### src/rtl/wb_pkg.sv
// wb_pkg: write-back source codes and sequencer state encoding shared with the
// write-back mux and the main control unit.
package wb_pkg;

    localparam logic [3:0] WB_ALU   = 4'd0;
    localparam logic [3:0] WB_MDR   = 4'd1;
    localparam logic [3:0] WB_HI    = 4'd2;
    localparam logic [3:0] WB_LO    = 4'd3;
    localparam logic [3:0] WB_C227  = 4'd4;
    localparam logic [3:0] WB_C0    = 4'd5;
    localparam logic [3:0] WB_C1    = 4'd6;
    localparam logic [3:0] WB_SHIFT = 4'd7;
    localparam logic [3:0] WB_LUI   = 4'd8;

    typedef enum logic [2:0] {
        S_IDLE        = 3'd0,
        S_WAIT_MEM    = 3'd1,
        S_WAIT_MULDIV = 3'd2,
        S_WAIT_SHIFT  = 3'd3,
        S_WRITE       = 3'd4
    } state_e;

    // First state after an accepted start; S_IDLE marks an illegal kind.
    function automatic state_e route(input logic [3:0] kind);
        return kind == WB_MDR ? S_WAIT_MEM :
               (kind == WB_HI || kind == WB_LO) ? S_WAIT_MULDIV :
               kind == WB_SHIFT ? S_WAIT_SHIFT :
               kind <= WB_LUI ? S_WRITE : S_IDLE;
    endfunction

endpackage

### src/rtl/wb_wait_counter.sv
// wb_wait_counter: load-delay down-counter plus a saturating watchdog counting
// cycles spent in wait states.
module wb_wait_counter #(
    parameter int MEM_WAIT = 2,
    parameter int TIMEOUT  = 64
) (
    input  logic clk,
    input  logic reset,
    input  logic load,
    input  logic en,
    output logic zero,
    output logic timeout
);

    logic [3:0] cnt;
    logic [7:0] wd;

    assign zero    = cnt == 4'd0;
    assign timeout = wd == 8'(TIMEOUT - 1);

    always_ff @(posedge clk or posedge reset)
        if (reset) begin
            cnt <= '0;
            wd  <= '0;
        end else if (load) begin
            cnt <= 4'(MEM_WAIT - 1);
            wd  <= '0;
        end else if (en) begin
            cnt <= zero ? cnt : cnt - 4'd1;
            wd  <= timeout ? wd : wd + 8'd1;
        end

endmodule

### src/rtl/wb_sequencer.sv
// wb_sequencer: accepts one write-back request, waits for its source to become
// valid and issues a single-cycle register-file write.
module wb_sequencer
    import wb_pkg::*;
#(
    parameter int MEM_WAIT = 2,
    parameter int TIMEOUT  = 64
) (
    input  logic       clk,
    input  logic       reset,
    input  logic       start,
    input  logic [3:0] wb_kind,
    input  logic [4:0] dest,
    input  logic       muldiv_busy,
    input  logic       shift_done,
    input  logic       flush,
    output logic [3:0] mem_to_reg,
    output logic       reg_write,
    output logic [4:0] write_reg,
    output logic       busy,
    output logic       done,
    output logic       err
);

    state_e state, state_n;
    logic   accept, waiting, ready, err_n, zero, timeout;

    wb_wait_counter #(.MEM_WAIT(MEM_WAIT), .TIMEOUT(TIMEOUT)) u_cnt (
        .clk(clk),
        .reset(reset),
        .load(accept),
        .en(waiting),
        .zero(zero),
        .timeout(timeout)
    );

    always_comb begin
        accept  = state == S_IDLE && start && !flush;
        waiting = state inside {S_WAIT_MEM, S_WAIT_MULDIV, S_WAIT_SHIFT};
        ready   = (state == S_WAIT_MEM && zero) ||
                  (state == S_WAIT_MULDIV && !muldiv_busy) ||
                  (state == S_WAIT_SHIFT && shift_done);
        // A source becoming valid on the last allowed wait cycle still completes.
        state_n = flush ? S_IDLE :
                  accept ? route(wb_kind) :
                  ready ? S_WRITE :
                  ((waiting && timeout) || state == S_WRITE) ? S_IDLE : state;
        err_n   = !flush && ((accept && route(wb_kind) == S_IDLE) ||
                             (waiting && !ready && timeout));
    end

    always_ff @(posedge clk or posedge reset)
        if (reset) begin
            state      <= S_IDLE;
            err        <= 1'b0;
            mem_to_reg <= '0;
            write_reg  <= '0;
        end else begin
            state <= state_n;
            err   <= err_n;
            if (accept) begin
                mem_to_reg <= wb_kind;
                write_reg  <= dest;
            end
        end

    assign busy      = state != S_IDLE;
    assign done      = state == S_WRITE && !flush;
    assign reg_write = done && write_reg != 5'd0;

endmodule

### config.mk
export PLATFORM = ihp-sg13g2
export DESIGN_NAME = wb_sequencer
export DESIGN_NICKNAME = d
export VERILOG_FILES = /design/src/rtl/wb_pkg.sv /design/src/rtl/wb_wait_counter.sv /design/src/rtl/wb_sequencer.sv
export SDC_FILE = /design/constraint.sdc
export NUM_CORES = 1
export LEC_CHECK = 0
export BUFFER_PORTS_ARGS = -buffer_cell sg13g2_buf_2
export CAP_MARGIN = 20
export CORE_AREA = 17 17 88 91
export CTS_CLUSTER_DIAMETER = 200
export DETAILED_ROUTE_END_ITERATION = 8
export DIE_AREA = 0 0 105 108
export HOLD_SLACK_MARGIN = 0.12
export PLACE_DENSITY = 0.73
export SYNTH_ARGS = -nofsm -noshare
export SYNTH_HDL_FRONTEND = slang
export SYNTH_SLANG_ARGS = --single-unit
### constraint.sdc
create_clock -name clk -period 0.9 [get_ports clk]
set_clock_uncertainty 0.05 [all_clocks]
set_input_delay 0.045 -clock clk [delete_from_list [all_inputs] [get_ports clk]]
set_output_delay 0.045 -clock clk [all_outputs]
set_load 0.01 [all_outputs]
## Yosys cells after proc, flatten, opt, wreduce, memory -nomap -nowiden

Index checks and enable logic that the tools add are counted.

- Output and inout port bits: 13
- Bits in registers: 25

- Muxes and demuxes: 14
- Add/subtract/negate cells: 2
- Reductions and logical operators: 30
- Order comparisons: 1
- Equality and inequality tests: 11

Operators with widths:

| cell | count |
|---|---|
| two-way mux 3 bit | 8 |
| two-way mux 8 bit | 3 |
| logical AND 1 bit | 12 |
| two-way mux 4 bit | 3 |
| adder 8 x 1 -> 8 bit (second input constant) | 1 |
| equality test 4 x 2 -> 1 bit (second input constant) | 2 |
| equality test 8 x 6 -> 1 bit (second input constant) | 1 |
| equality test 3 x 2 -> 1 bit (second input constant) | 2 |
| zero test 3 bit | 2 |
| nonzero test 3 bit | 2 |
| logical OR 1 bit | 5 |
| nonzero test 5 bit | 1 |
| equality test 4 x 1 -> 1 bit (second input constant) | 1 |
| equality test 4 x 3 -> 1 bit (second input constant) | 1 |
| <= comparator 4 bit (second input constant) | 1 |
| zero test 4 bit | 1 |
| != test 2 bit (second input constant) | 2 |
| AND reduction 2 bit | 2 |
| nonzero test 4 bit | 1 |
| subtractor 4 x 1 -> 4 bit (second input constant) | 1 |
| equality test 3 x 1 -> 1 bit (second input constant) | 1 |
| equality test 3 bit (second input constant) | 1 |
| zero test 1 bit | 3 |
| nonzero test 2 bit | 1 |

## Logic depth before layout (Yosys ltp)

Gate-level depths: netlist (run 1).

- Depth after elaboration: 9
- Depth in mapped cells: 7
- Depth with buffers taken out: 4

## By module

A second synthesis (run 1) with hierarchy kept.

- Cell total of the unflattened synthesis: 142
- Area, all modules: 2,422.2 sq um

By module, submodules not included:

| module | sequential area each (sq um) | instances | cells each | area each (sq um) |
|---|---|---|---|---|
| wb_sequencer | 636.9 | 1 | 72 | 1,297.3 |
| wb_wait_counter | 587.9 | 1 | 70 | 1,124.9 |

## Worst setup path before layout (run 1)

OpenSTA, ideal clock, no wires.

- Kind: register -> register
- From: register u_cnt.wd[0]
- To: register u_cnt.wd[0]
- Library setup time: 123 ps
- Path slack: -99 ps
- Required time: 727 ps
- Period minus slack after synthesis: 999 ps
- Cell stages (with the launch flop): 5
- Arrival time: 826 ps
- Path through: dfrbpq_1 nand3_1 nor4_1 or3_2 a21oi_1

- Word-level cells in the longest chain between the ends: 4
- Elaborated cells between the ends (all ways): 7
- Classes of those cells: 1 x add/sub; 2 x eq/ne; 3 x mux; 1 x reduce/logical

RTL lines:

| item | line | RTL |
|---|---|---|
| start, declared | wb_wait_counter.sv:16 | `logic [7:0] wd;` |
| start signal, assigned | wb_wait_counter.sv:30 | `wd <= timeout ? wd : wd + 8'd1;` |
| adder 8 x 1 -> 8 bit | wb_wait_counter.sv:30 |  |
| two-way mux 8 bit | wb_wait_counter.sv:30 |  |
| two-way mux 8 bit | wb_wait_counter.sv:28 | `end else if (en) begin` |
| two-way mux 8 bit | wb_wait_counter.sv:25 | `end else if (load) begin` |

Several ways; a longest one is shown, not always the timed one. The select of a mux whose other input is x is not followed.
A chain may end at the register's enable or synchronous reset.

## Final worst setup path (run 1)

- From: register u_cnt.wd[1]
- To: register u_cnt.wd[7]

The elaborated chain is that of the path after synthesis.

==> results.toml, run 1 <==
[sta]
finalMaxSlewViolations = 0
setup_slack_ns = -0.126
clock.fmax_mhz = 975
finalCritPeriodShare = 1.14
setup_viol = 28
hold_violations = 0
worstMarginPinSlew_ns = 0.221
rsz0062_at_grt = "true"
fanout_violations = 0
relSlewSlack = 0.912
finalCriticalPeriod_ns = 1.03

[worst_setup_path]
cp-startpoint = "u_cnt.wd[1]"
ff2ff_path_depth = 5
crit_type = "flip-flop to flip-flop"
path_max_fanout = 4
r2r-start = "u_cnt.wd[1]"
end_kind = "flip-flop"
start_kind = "flip-flop"
crit_required_ns = 0.93
crit_arrival_ns = 1.05

[floorplan]
io_pins = 28
fp.dieArea_um2 = 11300
die_w_um = 105
core_area_um2 = 5070
std_cell_rows = 19
fp.dieH_um = 108
tap_cells = 0
initial_utilization = 0.468

[global_route]
grt_pass1_wl_um = 8350
antenna_found_initial = 0
use_metal3 = 0.0944
track_usage = 0.0653
top_usage_layer = "Metal2"
grtUsagemetal2 = 0.174
grt_max_degree = 9
grt_pass1_vias = 1401
use_metal4 = 0.00164
grt_overflow_total = 0

[synth]
ys_warn_count = 1
synth.net_count = 150
synth_top_area_frac = 0.516
ys_types = 28
yosysMostFrequentCell = "dfrbpq_1"
synth.avg_cell_area_um2 = 17.6
synth-xor-area-share = 0.00612
synth-seq-cells = 25
synth_area_um2 = 2370
ys.flop_type = "dfrbpq_1"
synthSimpleGateAreaFrac = 0.246
netlist_top_cells_area = "dfrbpq_1, mux2_1, a21oi_1, nor3_1, o21ai_1"
synthCells = 135
synth-compound-area-share = 0.117
yosysTopAreaCell = "dfrbpq_1"
synth_comb_area_leader = "simple AND/OR/NAND/NOR gates"
synthMuxAreaShare = 0.0689
seq_area_frac_synth = 0.516
synth_commonest_cells = "dfrbpq_1, a21oi_1, inv_1"

[layout]
drive_above_1_share = 0.310
largest_reg_flops = 8
area_delta_synth_final_pct = 47.9
layout.area.seq_um2 = 1230
finalNetCount = 253
fillers = 232
final_area_um2 = 3510
antennaDiodeCount = 0
instances_no_fill = 239
multi_input_area_um2 = 1120

[clock_network]
htree_levels = 2
clockRootBuffer = "buf_4"
cts_buffers = 5
clkTransAtPathRegs_ns = 0.05
clk_latency_ns = 0.20
cts_tree = "built"
cts.sink_count = 25
clock_path_buffers = 2

[detailed_routing]
vias = 1350
drcViolationCount = 0
drtIter0Drc = 86
first_pass_iters = 4
wl_per_cell_um = 22.1
antenna_left = 0
drt_wl_total_um = 5290
viasPerCell = 5.65

[power]
sw_frac_of_total = 0.195
peakVddDrop_mv = 6.05
power_per_cell_area_nw_per_um2 = 764
pwr-share-seq = 0.641
p_leak_nw = 124
total_power_mw = 2.68
switchingPower_uw = 523
power_frac_comb = 0.185
clockPowerShare = 0.175
power.internal_mw = 2.16

[placement]
pre_cts_ws_ns = -0.116
place_area_um2 = 2960
dp_cells = 203
place_hpwl_um = 3690
gp_congestion = 0.508
port_buffers = 27

[run_status]
status = "finished, violations left"
violations = "negative setup slack"

[worst_hold_path]
worstHoldStart = "flush"
min_path_cells = 4
hp-class = "primary input to flip-flop"

[job]
maxCapViolations = 0
power groups by stage:
stage               sequential (mW)  combinational [mW]  clock, mW
finish                         1.72               0.495      0.468
global route                   1.72               0.538      0.516
CTS                            1.71               0.465      0.478
detailed placement             1.73               0.410          0
global placement               1.73               0.400          0
floorplan                      1.75               0.187          0
metrics by stage:
step	hold slack, ns	utilization	TNS (ns)
5_1_grt	0.188	0.692	-3.61
2_1_floorplan	0.0509	-	-0.370
3_5_place_dp	0.158	0.584	-1.40
4_1_cts	0.0129	0.670	-1.07
3_3_place_gp	0.154	0.584	-0.840
6_report	0.181	0.692	-1.77
cells in the final DEF (no fill, tap or decap), drive strengths merged:
cell type    netlist  layout
a21o               3       3
a21oi             11      11
a221oi             4       4
and2               5       5
and3               1       1
buf                3      92
dfrbpq            25      25
dlygate4sd3        0      12
inv               10      13
mux2               9       9
nand2              7       7
nand2b             5       5
nand3              5       5
nand3b             4       4
nand4              2       2
nor2               9       9
nor2b              2       2
nor3              10      10
nor4               6       6
o21ai              9       9
or2                2       2
or3                1       1
or4                1       1
xnor2              1       1
final cells by class:
| cell class | count | share of cell area |
|---|---|---|
| Sequential cell | 25 | 0.351 |
| Multi-Input combinational cell | 97 | 0.320 |
| Timing Repair Buffer | 99 | 0.287 |
| Clock buffer | 5 | 0.0207 |
| Inverter | 10 | 0.0160 |
| Clock inverter | 3 | 0.00466 |
worst max-delay path, cell delays in order, from the launching register on:
cell and delay [ns]:
dfrbpq_1 0.19, nand3_1 0.16, buf_2 0.13, or4_1 0.18, o21ai_1 0.11, a21oi_1 0.08
worst paths after layout:
check	slack [ns]	endpoint
setup / recovery	-0.13	u_cnt.wd[7]
hold / removal	0.18	u_cnt.wd[5]
setup reg to reg	-0.13	u_cnt.wd[7]
hold reg to reg	0.26	mem_to_reg[2]
max in group asynchronous	0.06	u_cnt.wd[4]
min in group asynchronous	0.45	u_cnt.cnt[3]
per-layer routing:
metal | vias to the layer above | wire length (um)
Metal1 | 709 | -
Metal5 | - | 0
Metal4 | 0 | 199
Metal2 | 600 | 3170
Metal3 | 41 | 1920
what timing repair did:
action,in CTS,in global routing
hold buffers,11,1
pin swaps,23,9
gates cloned,0,0
setup buffers,13,3
hold endpoints to repair,15,4
endpoints found under the setup margin,27,28
gates resized for setup,15,12
cells by family (layout without fill, tap and decap cells):
logic type | count (synthesis) | in the layout
AO/OA/AOI/OAI | 27 | 27
XOR/XNOR | 1 | 1
buffers and inverters | 13 | 117
flip-flops | 25 | 25
multiplexers | 9 | 9
AND/OR/NAND/NOR | 60 | 60
Power figures use the tool's default switching activity.
==> run 2: changes to the inputs <==
--- a/config.mk
+++ b/config.mk
@@ -11,8 +11,11 @@
 export CTS_CLUSTER_DIAMETER = 200
 export DETAILED_ROUTE_END_ITERATION = 8
 export DIE_AREA = 0 0 105 108
+export GPL_ROUTABILITY_DRIVEN = 0
 export HOLD_SLACK_MARGIN = 0.12
 export PLACE_DENSITY = 0.73
+export SKIP_CTS_REPAIR_TIMING = 1
 export SYNTH_ARGS = -nofsm -noshare
 export SYNTH_HDL_FRONTEND = slang
 export SYNTH_SLANG_ARGS = --single-unit
+export TNS_END_PERCENT = 30
==> results.toml, run 2 (same netlist as run 1, synthesis figures left out) <==
[run_status]
status = "finished, violations left"
violations = "negative setup slack"

[floorplan]
fp.dieArea_um2 = 11300
die_w_um = 105
core_area_um2 = 5070
fp.dieH_um = 108
initial_utilization = 0.468
io_pins = 28
std_cell_rows = 19
tap_cells = 0

[worst_hold_path]
worstHoldStart = "wb_kind[1]"
min_path_cells = 4
hp-class = "primary input to flip-flop"
min_to = "err"

[worst_setup_path]
reg2reg_to = "u_cnt.wd[7]"
ff2ff_path_depth = 6
crit_required_ns = 0.92
end_kind = "flip-flop"
path_max_fanout = 5
crit_type = "flip-flop to flip-flop"
start_kind = "flip-flop"
r2r_slack_ns = -0.21
r2r-start = "u_cnt.wd[1]"
crit_arrival_ns = 1.13

[sta]
finalMaxSlewViolations = 0
fanout_violations = 0
clock.fmax_mhz = 901
finalCritPeriodShare = 1.23
finalCriticalPeriod_ns = 1.11
relSlewSlack = 0.925
worstMarginPinSlew_ns = 0.187
setup_viol = 25
rsz0062_at_grt = "true"
setup_slack_ns = -0.210
fin_setup_tns_ns = -1.57
timing.hold.ws_ns = 0.119
hold_violations = 0

[power]
sw_frac_of_total = 0.195
clockPowerShare = 0.176
switchingPower_uw = 516
power.internal_mw = 2.13
p_leak_nw = 128
power_frac_comb = 0.173
pwr-share-seq = 0.651
power_per_cell_area_nw_per_um2 = 781
peakVddDrop_mv = 5.77

[global_route]
track_usage = 0.0613
grt_max_degree = 9
grt_overflow_total = 0
grt_pass1_wl_um = 7790
grt_pass1_vias = 1288
antenna_found_initial = 0

[layout]
instances_no_fill = 231
antennaDiodeCount = 0
drive_above_1_share = 0.303
final_common_cell = "buf_2"
finalNetCount = 245
final_cell_mix = "buf_2, buf_1, dfrbpq_1, inv_1, dlygate4sd3_1"
largest_reg_flops = 8
area_delta_synth_final_pct = 42.9

[detailed_routing]
drtIter0Drc = 49
first_pass_iters = 4
viasPerCell = 5.85
antenna_left = 0
wl_per_cell_um = 23.1
drcViolationCount = 0
vias = 1352
drt_wl_total_um = 5330

[clock_network]
clockRootBuffer = "buf_4"
htree_levels = 2
cts_tree = "built"
cts_buffers = 5
clkTransAtPathRegs_ns = 0.05
cts.sink_count = 25
clock_path_buffers = 2
clk_latency_ns = 0.20

[placement]
port_buffers = 27
place_hpwl_um = 3880
dp_cells = 205
pre_cts_ws_ns = -0.172

[job]
maxCapViolations = 0
## run 2: cell types whose count changed in the layout (fill, tap and decap cells not counted), sizes merged
cell  change
buf       -8
## run 2: critical path: stages (launching register included)
cell      delay [ns]
dfrbpq_1        0.19
nand3_1         0.12
buf_4           0.12
nor4_2          0.16
buf_2           0.13
nand3b_1        0.12
a21oi_1         0.10
## run 2: per-stage QoR
step | total power, mW | instance area [um^2] | utilization
after floorplan | 1.93 | 2370 | -
after global placement | 2.12 | 2950 | 0.582
after detailed placement | 2.14 | 2950 | 0.582
after CTS | 2.60 | 3040 | 0.600
after global routing | 2.74 | 3390 | 0.669
final | 2.65 | 3390 | 0.669
## run 2: area by class of cell
| type | instances | area, um^2 |
|---|---|---|
| clock buffer | 5 | 72.6 |
| clock inverter | 3 | 16.3 |
| fill | 247 | 1680 |
| inverter | 10 | 56.2 |
| multi-input combinational | 97 | 1110 |
| sequential | 25 | 1230 |
| timing repair buffer | 91 | 902 |
## run 2: metal layers
metal / up-vias / track usage / wire length, um
Metal5: - / 0 / 0
Metal4: 0 / 0 / 202
Metal3: 43 / 0.0937 / 2100
Metal2: 614 / 0.158 / 3020
Metal1: 695 / - / -
## run 2: power groups by stage
stage	combinational, mW	sequential [mW]	clock, mW
floorplan	0.181	1.75	0
global placement	0.389	1.73	0
detailed placement	0.400	1.74	0
CTS	0.405	1.72	0.475
global route	0.498	1.73	0.512
finish	0.459	1.72	0.465
## run 2: worst max-delay path by stage
stage	start	end	slack [ns]	cells after the start
floorplan	u_cnt.wd[1]	u_cnt.wd[0]	-0.08	4
global route	u_cnt.wd[1]	u_cnt.wd[7]	-0.27	6
detailed placement	u_cnt.wd[2]	u_cnt.wd[7]	-0.17	5
finish	u_cnt.wd[1]	u_cnt.wd[7]	-0.21	6
global placement	u_cnt.wd[2]	u_cnt.wd[7]	-0.10	5
CTS	state[2]	reg_write	-0.23	5
==> run 3: changes to the inputs <==
==> constraint.sdc (replaced) <==
create_clock -name clk -period 0.9 [get_ports clk]
set_clock_uncertainty 0.05 [all_clocks]
set_input_delay 0.27 -clock clk [delete_from_list [all_inputs] [get_ports clk]]
set_output_delay 0.27 -clock clk [all_outputs]
set_load 0.01 [all_outputs]
==> results.toml, run 3 (same netlist as run 1, synthesis figures left out) <==
[run_status]
status = "finished, violations left"
violations = "negative setup slack"

[detailed_routing]
wl_metal3_um = 2100
drtIter0Drc = 90
drcViolationCount = 0
antenna_left = 0
wl_metal2_um = 2720
drt_wl_total_um = 5020
wl_per_cell_um = 22.0
wl_metal4_um = 193
viasPerCell = 5.68
first_pass_iters = 4
vias = 1294

[clock_network]
clock_path_buffers = 2
htree_levels = 2
clockRootBuffer = "buf_4"
cts_buffers = 5
cts_tree = "built"
clkTransAtPathRegs_ns = 0.05
clk_latency_ns = 0.20
cts.sink_count = 25

[floorplan]
fp.dieH_um = 108
tap_cells = 0
io_pins = 28
std_cell_rows = 19
fp.dieArea_um2 = 11300
die_w_um = 105
core_area_um2 = 5070
initial_utilization = 0.468

[sta]
timing.hold.ws_ns = 0.220
setup_slack_ns = -0.277
worstMarginPinSlew_ns = 0.207
fanout_violations = 0
setup_viol = 26
finalMaxSlewViolations = 0
hold_violations = 0
fin_setup_tns_ns = -2.73
rsz0062_at_grt = "true"
finalCritPeriodShare = 1.31
relSlewSlack = 0.917
clock.fmax_mhz = 850
finalCriticalPeriod_ns = 1.18

[layout]
area_delta_synth_final_pct = 37.9
drive_above_1_share = 0.303
final_common_cell = "buf_1"
final_area_um2 = 3270
finalNetCount = 242
final_cell_mix = "buf_1, buf_2, dfrbpq_1, a21oi_1, inv_1"
instances_no_fill = 228
fin_util = 0.646
largest_reg_flops = 8
antennaDiodeCount = 0

[power]
p_leak_nw = 132
total_power_mw = 2.66
peakVddDrop_mv = 3.89
power_per_cell_area_nw_per_um2 = 812

[worst_setup_path]
worstPathCellList = "or2_1, nor3_2, and2_1, buf_2"
cp_top_family = "simple AND/OR/NAND/NOR gates"
r2r_slack_ns = -0.17
start_kind = "flip-flop"
crit_required_ns = 0.58
cp_slowest_cell = "dfrbpq_2"
crit_type = "flip-flop to output pin"
crit_buf_inv = 1
crit_arrival_ns = 0.86
end_kind = "output pin"
critical_path.max_stage_delay_ns = 0.21
path_max_fanout = 4

[placement]
place_area_um2 = 3070
dp_cells = 215
pre_cts_ws_ns = -0.127
port_buffers = 27
place_hpwl_um = 4100

[global_route]
grt_overflow_total = 0
track_usage = 0.0639
grt_pass1_wl_um = 8040
grt_pass1_vias = 1328
grt_max_degree = 9
antenna_found_initial = 0

[worst_hold_path]
hp-class = "primary input to flip-flop"

[job]
maxCapViolations = 0
==> run 3: cell count changes in the layout (fill, tap and decap cells not counted), moves of 2 or more <==
| cell | delta |
|---|---|
| buf_8 | +3 |
| dlygate4sd3_1 | -12 |
| nor4_1 | +2 |
| buf_1 | +10 |
| buf_2 | -3 |
| inv_2 | +2 |
| nor4_2 | -2 |
| inv_1 | -2 |
==> run 3: metal layers <==
layer,part of all wire,up-vias,GRT usage
Metal1,-,688,-
Metal2,0.54,573,0.161
Metal3,0.42,31,0.0993
Metal4,0.038,2,0.00123
Metal5,0.00080,-,0
==> run 3: power breakdown <==
| group | total, mW | switching, mW | internal, mW |
|---|---|---|---|
| sequential | 1.72 | 0.0516 | 1.67 |
| combinational | 0.481 | 0.214 | 0.267 |
| clock | 0.459 | 0.244 | 0.215 |
| total | 2.66 | 0.509 | 2.15 |
==> run 3: path summary, 6_finish.rpt <==
kind | from | cells after the start | to
hold / removal | dest[3] | 2 | write_reg[3]
setup reg to reg | u_cnt.wd[3] | 5 | err
hold reg to reg | mem_to_reg[2] | 2 | mem_to_reg[2]
setup / recovery | state[0] | 4 | reg_write
max in group asynchronous | reset | 3 | write_reg[2]
min in group asynchronous | reset | 2 | mem_to_reg[3]
==> run 3: cell type report <==
| type | instances | area (um^2) |
|---|---|---|
| clock buffers | 5 | 72.6 |
| fillers | 263 | 1800 |
| multi-input cells | 97 | 1080 |
| repair buffers | 88 | 807 |
| inverters | 10 | 59.9 |
| flip-flops and latches | 25 | 1230 |
| clock inverters | 3 | 16.3 |
